$ cat src/rtl/out_port_serial_tx.sv
// ----------------------------------------------------------------------------
// out_port_serial_tx : FIFO-buffered 8N1 serialiser for one memory-mapped output port (rev 1.0)
// ----------------------------------------------------------------------------
`default_nettype none

module out_port_serial_tx #(
  parameter int DATA_BITS    = 8,
  parameter int CLKS_PER_BIT = 16,
  parameter int FIFO_DEPTH   = 4
) (
  input  logic                 clk,
  input  logic                 reset,
  input  logic [DATA_BITS-1:0] port_data,
  input  logic                 port_wr_en,
  output logic                 tx,
  output logic                 busy,
  output logic                 fifo_full,
  output logic                 overflow
);

  localparam int PTR_W = (FIFO_DEPTH > 1) ? $clog2(FIFO_DEPTH) : 1;
  localparam int CNT_W = $clog2(FIFO_DEPTH + 1);
  localparam int CLK_W = (CLKS_PER_BIT > 1) ? $clog2(CLKS_PER_BIT) : 1;
  localparam int IDX_W = (DATA_BITS > 1) ? $clog2(DATA_BITS) : 1;

  localparam logic [CLK_W-1:0] LAST_CLK = CLK_W'(CLKS_PER_BIT - 1);
  localparam logic [IDX_W-1:0] LAST_IDX = IDX_W'(DATA_BITS - 1);
  localparam logic [CNT_W-1:0] DEPTH_C  = CNT_W'(FIFO_DEPTH);

  typedef enum logic [1:0] {
    IDLE  = 2'd0,
    START = 2'd1,
    DATA  = 2'd2,
    STOP  = 2'd3
  } state_t;

  state_t               state, state_n;
  logic [CLK_W-1:0]     bit_cnt, bit_cnt_n;
  logic [IDX_W-1:0]     bit_idx, bit_idx_n;
  logic [DATA_BITS-1:0] shift_reg, shift_n;
  logic                 tx_n;

  logic [DATA_BITS-1:0] mem [FIFO_DEPTH];
  logic [PTR_W-1:0]     wr_ptr, rd_ptr;
  logic [CNT_W-1:0]     count, count_n;
  logic                 push, pop, drop;
  logic                 fifo_empty;

  // Fullness is judged on the registered count, so a pop in the same cycle
  // does not rescue a write that arrives while full.
  assign fifo_empty = (count == '0);
  assign push       = port_wr_en && (count != DEPTH_C);
  assign drop       = port_wr_en && (count == DEPTH_C);

  always_comb begin
    count_n = count;
    unique case ({push, pop})
      2'b10:   count_n = count + CNT_W'(1);
      2'b01:   count_n = count - CNT_W'(1);
      default: count_n = count;
    endcase
  end

  always_ff @(posedge clk) begin
    if (push) begin
      mem[wr_ptr] <= port_data;
    end
  end

  always_comb begin
    state_n   = state;
    bit_cnt_n = bit_cnt;
    bit_idx_n = bit_idx;
    shift_n   = shift_reg;
    pop       = 1'b0;

    unique case (state)
      IDLE: begin
        if (!fifo_empty) begin
          pop       = 1'b1;
          shift_n   = mem[rd_ptr];
          bit_cnt_n = '0;
          state_n   = START;
        end
      end

      START: begin
        if (bit_cnt == LAST_CLK) begin
          bit_cnt_n = '0;
          bit_idx_n = '0;
          state_n   = DATA;
        end else begin
          bit_cnt_n = bit_cnt + CLK_W'(1);
        end
      end

      DATA: begin
        if (bit_cnt == LAST_CLK) begin
          bit_cnt_n = '0;
          if (bit_idx == LAST_IDX) begin
            state_n = STOP;
          end else begin
            bit_idx_n = bit_idx + IDX_W'(1);
          end
        end else begin
          bit_cnt_n = bit_cnt + CLK_W'(1);
        end
      end

      STOP: begin
        if (bit_cnt == LAST_CLK) begin
          bit_cnt_n = '0;
          // Chain straight into the next start bit when more data waits.
          if (!fifo_empty) begin
            pop     = 1'b1;
            shift_n = mem[rd_ptr];
            state_n = START;
          end else begin
            state_n = IDLE;
          end
        end else begin
          bit_cnt_n = bit_cnt + CLK_W'(1);
        end
      end

      default: state_n = IDLE;
    endcase

    // Line level is computed from the next state so the flop presents it
    // in the same cycle the FSM enters that state.
    tx_n = 1'b1;
    if (state_n == START) begin
      tx_n = 1'b0;
    end else if (state_n == DATA) begin
      tx_n = shift_n[bit_idx_n];
    end
  end

  always_ff @(posedge clk or posedge reset) begin
    if (reset) begin
      state     <= IDLE;
      bit_cnt   <= '0;
      bit_idx   <= '0;
      shift_reg <= '0;
      tx        <= 1'b1;
      wr_ptr    <= '0;
      rd_ptr    <= '0;
      count     <= '0;
      busy      <= 1'b0;
      fifo_full <= 1'b0;
      overflow  <= 1'b0;
    end else begin
      state     <= state_n;
      bit_cnt   <= bit_cnt_n;
      bit_idx   <= bit_idx_n;
      shift_reg <= shift_n;
      tx        <= tx_n;
      count     <= count_n;
      busy      <= (count_n != '0) || (state_n != IDLE);
      fifo_full <= (count_n == DEPTH_C);
      overflow  <= drop;
      if (push) begin
        wr_ptr <= wr_ptr + PTR_W'(1);
      end
      if (pop) begin
        rd_ptr <= rd_ptr + PTR_W'(1);
      end
    end
  end

endmodule

`default_nettype wire

$ cat config.mk
export PLATFORM = asap7
export DESIGN_NAME = out_port_serial_tx
export DESIGN_NICKNAME = d
export VERILOG_FILES = /design/src/rtl/out_port_serial_tx.sv
export SDC_FILE = /design/constraint.sdc
export NUM_CORES = 1
export LEC_CHECK = 0
export BUFFER_PORTS_ARGS = -buffer_cell BUFx2_ASAP7_75t_R
export CAP_MARGIN = 10
export CORE_MARGIN = 1
export CORE_UTILIZATION = 61
export CORNER = BC
export CTS_BUF_LIST = BUFx8_ASAP7_75t_R BUFx16f_ASAP7_75t_R
export DETAILED_ROUTE_END_ITERATION = 7
export GPL_ROUTABILITY_DRIVEN = 1
export GPL_TIMING_DRIVEN = 1
export PLACE_DENSITY = 0.81
export SYNTH_ARGS = -nofsm -noshare
export SYNTH_HDL_FRONTEND = slang
export SYNTH_SLANG_ARGS = --single-unit
$ cat constraint.sdc
# times in ps, capacitances in fF
create_clock -name clk -period 300 [get_ports clk]
set_input_delay 30 -clock clk [delete_from_list [all_inputs] [get_ports clk]]
set_output_delay 30 -clock clk [all_outputs]
set_load 2 [all_outputs]
==> results.cfg, run 1 <==
[cells_and_area]
layout.nets = 369
diodes = 0
drive_above_1_share_pct = 24.5
area_growth_pct = 12.2
largest_reg_flops = 32

[worst_hold_path]
hold_class = in -> reg

[timing]
slew_headroom_pct = 61.9
worst_slew_pin_slew_ps = 122
tns_ps = 0
layout_setup_ws_ps = 49.0
finalCritPeriodShare_pct = 83.7
rsz0062_at_grt = no
hold_violations = 0
setup_violations = 0
finClkSkew_ps = 2.46
period_minus_slack_ps = 251
finalMaxSlewViolations = 0
fmax_mhz = 3980

[die]
start_util_pct = 63.6
die-area_sq_um = 108
die_x_microns = 10.4
rows = 30
die_h_microns = 10.4
core-area_sq_um = 67.8
io_pins = 15

[global_route]
grt_max_degree = 34
grt_pass1_wl_mm = 1.09
grt_pass1_vias = 2526
gr-usage-all-layers_pct = 7.57
grt.overflow.total = 0

[placement]
numPortBuffers = 14
post-place-ws_ps = 53.9
gp_congestion = 0.584
place_hpwl_microns = 463

[worst_setup_path]
crit_type = reg -> reg
path_max_fanout = 8
worstPathArrival_ps = 275
crit_path_start_kind = flip-flop
cp-end-kind = flip-flop
crit_path_top_delay_cell = DFFASRHQNx1
cpPeakStageDelay_ps = 61
cp_top_family = simple AND/OR/NAND/NOR gates
critPathRequiredTime_ps = 324
critPathBufInv = 1
crit_chain = OR5x1 -> AND2x2 -> AO221x1 -> INVx1 -> AOI211x1 -> OR4x1 -> AOI21x1

[cts]
postCtsSetupBuffers = 0
clk_latency_ps = 39
cts.repair.resized = 0
cts_hold_buffers = 0
clock-sinks = 60
cts_root_buffer = BUFx8
path_clk_slew_ps = 12
cts_buffer_depth = 2
cts_tree = done
cts_max_level = 3
numCtsBuffers = 9

[drt]
antenna_left = 0
vias_per_cell = 6.49
drtIter0Drc = 46
via_count = 2744
drt_pass1_iterations = 4
drcViolationCount = 0
routedWlPerCell_microns = 1.48
drt_wl_total_microns = 627

[synth]
yosys.area_share.simple_pct = 19.8
yosysWarnings = 1
synth_top_area_share_pct = 24.6
synth_seq_area_share_pct = 46.2
synthCells = 322
ys_ff_latch = 60
synth_comb_area_leader = compound AO/OA/AOI/OAI gates
synth_compound_area_share_pct = 21.8
synth_top_cell_by_area = DFFASRHQNx1
ys_types = 29
synth_xor_area_share_pct = 3.38
syn_area_per_cell_sq_um = 0.134
synth-adder-area-share_pct = 0
synth_area_sq_um = 43.1
yosys-top-cells-area = DFFASRHQNx1 25%, DFFHQNx1 22%, NOR2x1 8.5%, AO21x1 7.9%, OA211x2 5.4%

[power_and_ir_drop]
pwr_density_cell_mw_per_mm2 = 24800
power_leakage_nw = 27.1
ir_worst_vdd_mv = 5.30

[flow_run]
cap_violations = 0

[status]
status = completed
==> cell families (layout without fill, tap and decap cells) <==
group           after synthesis  after routing
simple gates                 96             96
other cells                   1             28
compound gates               88             88
xor+xnor                      9              9
buf+inv                      68             82
flops                        60             60
==> cell usage in the layout (no fill, tap or decap), types with 7 or more instances in the layout <==
cell and instances:
TIEHIx1 28, NAND2x1 19, BUFx2 14, XNOR2x2 7
BUFx8 10, NOR2x1 42, OR3x1 8, AO21x1 39
DFFHQNx1 32, DFFASRHQNx1 28, AND2x2 8, OA211x2 20
AND3x1 8, OA21x2 13, INVx1 48
==> layer usage <==
layer | track usage, % | vias to the layer above | wire, microns
M2 | 17.8 | 1484 | 248
M3 | 14.4 | 145 | 307
M1 | - | 1096 | -
M5 | 2.77 | 0 | 20
M7 | 0 | - | 0
M6 | 0 | 0 | 0
M4 | 2.29 | 19 | 51
==> where the power goes <==
| part | internal, mW | switching, mW | leakage (nW) |
|---|---|---|---|
| Clock | 0.188 | 0.125 | 2.11 |
| Sequential | 0.453 | 0.0822 | 8.27 |
| Combinational | 0.193 | 0.159 | 16.7 |
| Total | 0.834 | 0.366 | 27.1 |
==> cells in the mapped netlist (all sizes together) <==
library cell	n
AND3	8
INV	49
AND5	1
OA21	13
OR4	3
DFFHQN	32
OR2	4
AND2	8
AOI21	3
AND4	2
TIEHI	1
DFFASRHQN	28
OAI21	4
XOR2	1
NOR2	42
OA211	20
AOI211	4
OR3	8
BUF	19
NAND2	19
XNOR2	8
OA31	1
OR5	1
AO21	39
AO221	4
==> worst paths after layout <==
kind | cells past startpoint | from | endpoint | slack, ps
max in group asynchronous | 3 | reset | bit_cnt[3] | 224
setup / recovery | 7 | state[1] | tx | 49
setup reg to reg | 7 | state[1] | tx | 49
hold / removal | 2 | port_wr_en | overflow | 4
min in group asynchronous | 2 | reset | busy | 18
hold reg to reg | 1 | count[1] | count[1] | 49
==> through the flow <==
stage / util [%] / hold slack, ps / cells / power [mW] / instance area (sq um)
global route: 71.4 / 3.08 / 423 / 1.24 / 48.4
floorplan: - / 29.3 / 349 / 0.866 / 44.3
CTS: 71.4 / 3.03 / 423 / 1.20 / 48.4
global placement: 67.5 / 45.8 / 407 / 0.887 / 45.8
detailed placement: 67.5 / 45.7 / 407 / 0.893 / 45.8
finish: 71.4 / 3.99 / 423 / 1.20 / 48.4
==> cell type report <==
type / instances / area, sq um
fill: 354 / 19.4
clock buffer: 11 / 2.07
sequential: 60 / 19.9
multi-input combinational: 193 / 19.4
timing repair buffer: 17 / 1.28
clock inverter: 5 / 0.583
inverter: 49 / 2.16
tie: 28 / 1.22
tap: 60 / 1.75
(Power assumes the default switching activity.)
==> run 2, diff against run 1 <==
--- a/config.mk
+++ b/config.mk
@@ -5,6 +5,7 @@
 export SDC_FILE = /design/constraint.sdc
 export NUM_CORES = 1
 export LEC_CHECK = 0
+export ABC_AREA = 1
 export BUFFER_PORTS_ARGS = -buffer_cell BUFx2_ASAP7_75t_R
 export CAP_MARGIN = 10
 export CORE_MARGIN = 1
==> constraint.sdc (replaced) <==
# times in ps, capacitances in fF
create_clock -name clk -period 235 [get_ports clk]
set_input_delay 23.5 -clock clk [delete_from_list [all_inputs] [get_ports clk]]
set_output_delay 23.5 -clock clk [all_outputs]
set_load 2 [all_outputs]
==> run 2 against run 1 <==
Net effect: power up 30%; die area grew 4.6%; hold slack worse by 3.5 ps; synthesized area is 5.7% higher; clock-buffer cell count did not move; cell count grew 7.8%; critical path depth is 2 higher; combinational power grew 40%; maximum frequency rose by 14%; synthesized cell count is 4.0% higher.
==> results.cfg, run 2 <==
[timing]
setup_violations = 0
rsz0062_at_grt = no
worst_slew_pin_slew_ps = 113
finClkSkew_ps = 2.95
period_minus_slack_ps = 221
fmax_mhz = 4520
finalCritPeriodShare_pct = 94.1
slew_headroom_pct = 64.7
hold_violations = 0
tns_ps = 0
finalMaxSlewViolations = 0

[worst_setup_path]
r2r_cells = 9
path_max_fanout = 5
critPathRequiredTime_ps = 261
cp-end-kind = flip-flop
crit_type = reg -> reg
crit_path_start_kind = flip-flop
reg2reg_to = fifo_full
worstPathArrival_ps = 247
reg2reg_slack_ps = 14
reg2reg_from = count[0]

[power_and_ir_drop]
p_sw_uw = 491
power_leakage_nw = 30.3
p_int_mw = 1.06
p_seq_share_pct = 43.4
comb_power_share_pct = 31.7
pwr_density_cell_mw_per_mm2 = 29900
clkPwrFrac_pct = 24.9
ir_worst_vdd_mv = 7.21
swShare_pct = 31.6

[drt]
drtIter0Drc = 27
vias_per_cell = 6.15
antenna_left = 0
via_count = 2806
drt_pass1_iterations = 2
routedWlPerCell_microns = 1.50
drt_wl_total_microns = 682
drcViolationCount = 0

[worst_hold_path]
hold_class = in -> reg
whs_path_depth = 2
min_to = mem[3][1]
hold_start = port_data[1]

[placement]
dpl_cell_area_sq_um = 49.6
numPortBuffers = 14
place_hpwl_microns = 510
gp_congestion = 0.548

[cells_and_area]
diodes = 0
final_cell_mix = 46 x NOR2x1, 41 x NAND2x1, 36 x INVx1
seq_area_sq_um = 19.9
multi_input_area_sq_um = 22.6
nFillCells = 377
layout.nets = 401
largest_reg_flops = 32
finalInstanceArea_sq_um = 52.1
final_common_cell = NOR2x1
area_growth_pct = 14.3
drive_above_1_share_pct = 23.9

[synth]
ys_types = 31
syn_area_per_cell_sq_um = 0.136
ys_top_cells_by_count = 46 x NOR2x1, 41 x NAND2x1, 36 x INVx1
ys.flop_type = DFFHQNx1
synth_top_area_share_pct = 23.3
synthArstFlopShare_pct = 46.7
yosys-top-cells-area = DFFASRHQNx1 23%, DFFHQNx1 20%, NOR2x1 8.8%, NAND2x1 7.9%, OAI21x1 6.4%
synthCells = 335
ys_ff_latch = 60
synth_seq_area_share_pct = 43.7
synth_top_cell_by_area = DFFASRHQNx1
synth_most_common_cell = NOR2x1
synth_area_sq_um = 45.6
yosysWarnings = 1

[die]
start_util_pct = 63.4
die_h_microns = 10.6
die-area_sq_um = 113
core-area_sq_um = 71.9
die_x_microns = 10.6
rows = 31
io_pins = 15

[cts]
cts_max_level = 3
cts_root_buffer = BUFx8
postCtsSetupBuffers = 0
clock-sinks = 60
path_clk_slew_ps = 11
clk_latency_ps = 40
cts_buffer_depth = 2
cts.repair.resized = 0
numCtsBuffers = 9
cts_tree = done

[global_route]
grt.overflow.total = 0
top_usage_layer = M3
grt_pass1_wl_mm = 1.21
gr-usage-all-layers_pct = 8.23
grt_pass1_vias = 2806
use_m3_pct = 17.6
grt_max_degree = 19
gr-usage-m2_pct = 17.3
grtUsagem4_pct = 3.07

[status]
status = completed

[flow_run]
cap_violations = 0
==> run 2: cell families after synthesis <==
kind of cell           after synthesis  synth area share, %
XOR/XNOR                             9                 3.20
AO/OA/AOI/OAI                       97                 22.6
buffers and inverters               52                 6.52
AND/OR/NAND/NOR                    116                 23.9
other                                1               0.0959
flip-flops                          60                 43.7
==> run 2: layer usage <==
metal  wire (microns)  vias to the layer above
M1                  -                     1151
M2                266                     1555
M3                361                       88
M4                 41                       12
M5                 12                        0
M6                  0                        0
M7                  0                        -
==> run 2: worst max-delay path by stage <==
stage / start / slack (ps) / end / cells past startpoint
finish: count[0] / 14 / fifo_full / 9
global placement: count[0] / 17 / fifo_full / 9
global route: count[0] / 4 / fifo_full / 9
detailed placement: count[0] / 16 / fifo_full / 9
CTS: count[0] / 14 / fifo_full / 9
floorplan: bit_cnt[0] / 6 / busy / 9
==> run 2: metrics by stage <==
step | power [mW] | instances | setup WS [ps] | utilization [%] | hold WS (ps)
6_report | 1.56 | 456 | 13.9 | 72.5 | 0.447
5_1_grt | 1.60 | 456 | 4.08 | 72.5 | 0.138
4_1_cts | 1.56 | 455 | 13.7 | 72.4 | 0.952
3_5_place_dp | 1.18 | 439 | 15.9 | 69.1 | 38.3
3_3_place_gp | 1.17 | 439 | 16.7 | 69.1 | 38.3
2_1_floorplan | 1.13 | 362 | 5.57 | - | 23.4
==> run 2: final cells by class <==
cell class	count	share of cell area, %
Timing Repair Buffer	29	4.42
Clock inverter	4	0.531
Tap cell	62	3.47
Tie cell	28	2.35
Inverter	40	3.58
Multi-Input combinational cell	222	43.4
Clock buffer	11	3.97
Sequential cell	60	38.3
==> run 2: worst max-delay path, stage by stage (launching register included) <==
cell and delay [ps]:
DFFASRHQNx1 51, AND2x2 19, INVx1 9, OAI21x1 23
INVx1 24, NAND2x2 16, AND2x4 17, XOR2x1 24
OAI21x1 13, NOR2x1 9
==> run 2: what timing repair did <==
| item | CTS | global route |
|---|---|---|
| setup endpoints to repair | 0 | 0 |
| hold endpoints to repair | 1 | 1 |
| hold buffers | 1 | 1 |
==> run 2: power groups by stage <==
| stage | combinational, mW | clock (mW) | sequential [mW] |
|---|---|---|---|
| after floorplan | 0.454 | 0 | 0.675 |
| after global placement | 0.486 | 0 | 0.683 |
| after detailed placement | 0.492 | 0 | 0.684 |
| after CTS | 0.494 | 0.390 | 0.676 |
| after global routing | 0.517 | 0.402 | 0.683 |
| final | 0.493 | 0.387 | 0.675 |
==> run 3, diff against run 2 <==
--- a/config.mk
+++ b/config.mk
@@ -15,7 +15,8 @@
 export DETAILED_ROUTE_END_ITERATION = 7
 export GPL_ROUTABILITY_DRIVEN = 1
 export GPL_TIMING_DRIVEN = 1
-export PLACE_DENSITY = 0.81
+export MAX_ROUTING_LAYER = M5
+export PLACE_DENSITY = 0.84
 export SYNTH_ARGS = -nofsm -noshare
 export SYNTH_HDL_FRONTEND = slang
 export SYNTH_SLANG_ARGS = --single-unit
==> run 3 against run 2 <==
Net effect: final area down 0.17%; register-to-register slack better by 2 ps; clock skew down 0.57 ps; first-iteration DRC count up 63%; flip-flop and latch count unchanged; highest routed layer unchanged; non-clock buffer count unchanged; sequential share of layout area up 0.064 points; largest cell class unchanged; clock-buffer cell count down 1; cell count up 0.22%; clock power down 4%; critical path depth up 1; die area unchanged.
==> results.cfg, run 3 (same netlist as run 2, synthesis figures left out) <==
[status]
status = completed

[cells_and_area]
final_util_pct = 72.4
nFillCells = 372
final_common_cell = NOR2x1
final_cell_mix = 46 x NOR2x1, 41 x NAND2x1, 38 x INVx1
layout.nets = 401
drive_above_1_share_pct = 23.5
seq_area_sq_um = 19.9
multi_input_area_sq_um = 22.6
area_growth_pct = 14.1
largest_reg_flops = 32
diodes = 0

[drt]
drcViolationCount = 0
routedWlPerCell_microns = 1.48
m4_length_microns = 45
vias_per_cell = 6.08
drt_wl_total_microns = 676
antenna_left = 0
m2_length_microns = 272
via_count = 2778
drtIter0Drc = 44
wl_m3_microns = 345
drt_pass1_iterations = 3

[power_and_ir_drop]
ir_worst_vdd_mv = 6.95
power_leakage_nw = 30.2
pwr_density_cell_mw_per_mm2 = 29600

[worst_setup_path]
critPathRequiredTime_ps = 260
cpPeakStageDelay_ps = 56
worstPathArrival_ps = 243
cp_top_family = simple AND/OR/NAND/NOR gates
path_max_fanout = 11
reg2reg_slack_ps = 16
path_common_cell = AOI21x1
reg2reg_from = bit_cnt[0]
crit_chain = NOR2x2 -> AOI21x1 -> NOR2x2 -> BUFx3 -> NAND2x1 -> AOI21x1 -> OAI21x1 -> NAND2x1 -> AOI21x1 -> AOI21x1
crit_type = reg -> reg
cp-end-kind = flip-flop
critPathBufInv = 1
reg2reg_to = tx
crit_path_top_delay_cell = DFFASRHQNx1
crit_path_start_kind = flip-flop
r2r_cells = 10

[placement]
place_hpwl_microns = 498
gp_congestion = 0.592
numPortBuffers = 14

[global_route]
grt.overflow.total = 0
grt_pass1_wl_mm = 1.19
grt_pass1_vias = 2751
gr-usage-all-layers_pct = 10.7
grt_max_degree = 19

[cts]
cts_buffer_depth = 2
numCtsBuffers = 9
clk_latency_ps = 39
path_clk_slew_ps = 12
cts_max_level = 3
cts_root_buffer = BUFx8
cts_tree = done
cts.repair.resized = 0
clock-sinks = 60

[worst_hold_path]
whs_path_depth = 2
hold_start = port_data[6]
min_to = mem[2][6]
hold_class = in -> reg

[timing]
finalCritPeriodShare_pct = 93.0
finClkSkew_ps = 2.37
tns_ps = 0
period_minus_slack_ps = 219
hold_violations = 0
fmax_mhz = 4570
setup_violations = 0
slew_headroom_pct = 66.4
finalMaxSlewViolations = 0
worst_slew_pin_slew_ps = 107
rsz0062_at_grt = no

[die]
die_h_microns = 10.6
start_util_pct = 63.4
die_x_microns = 10.6
io_pins = 15
die-area_sq_um = 113
rows = 31
core-area_sq_um = 71.9

[flow_run]
cap_violations = 0
-- run 3: changes by cell type in the layout (fill, tap and decap cells not counted) --
cell	change
BUFx8	-1
INVx1	+2
-- run 3: layout make-up --
| cell class | count | share of cell area (%) |
|---|---|---|
| Tie cell | 28 | 2.35 |
| Multi-Input combinational cell | 222 | 43.5 |
| Tap cell | 62 | 3.47 |
| Timing Repair Buffer | 29 | 4.43 |
| Inverter | 40 | 3.59 |
| Clock inverter | 6 | 0.700 |
| Clock buffer | 10 | 3.64 |
| Sequential cell | 60 | 38.3 |
-- run 3: what timing repair did --
action,4_1_cts,5_1_grt
hold endpoints to repair,1,1
setup buffers,0,0
hold buffers,1,1
-- run 3: worst max path at each step --
stage                           from         to  cells after the start
after floorplan           bit_cnt[0]       busy                      9
after global placement      count[1]  fifo_full                      9
after detailed placement    count[1]  fifo_full                      9
after CTS                 bit_cnt[0]         tx                     10
after global routing      bit_cnt[0]         tx                     10
final                     bit_cnt[0]         tx                     10
-- run 3: through the flow --
stage	cell area (sq um)	hold WS (ps)	std cells	setup WS (ps)	total power, mW
after CTS	52.0	0.442	456	16.6	1.54
after floorplan	46.8	23.4	362	5.57	1.13
after global placement	49.6	39.1	439	22.3	1.17
final	52.0	0.722	457	16.4	1.54
after global routing	52.0	0.292	457	8.83	1.59
after detailed placement	49.6	39.4	439	20.4	1.17
-- run 3: per-layer routing --
metal / track usage [%] / vias up / part of all wire (%)
M7: - / - / 0
M6: - / 0 / 0
M5: 2.78 / 0 / 1.9
M4: 1.77 / 16 / 6.7
M3: 17.4 / 108 / 51
M2: 17.8 / 1501 / 40
M1: - / 1153 / -
-- run 3: where the power goes --
part           leakage, nW  total (mW)  switching (mW)  internal [mW]
clock                 1.91       0.373           0.153          0.220
combinational         20.2       0.494           0.238          0.256
sequential            8.07       0.673           0.101          0.572
total                 30.2        1.54           0.493           1.05
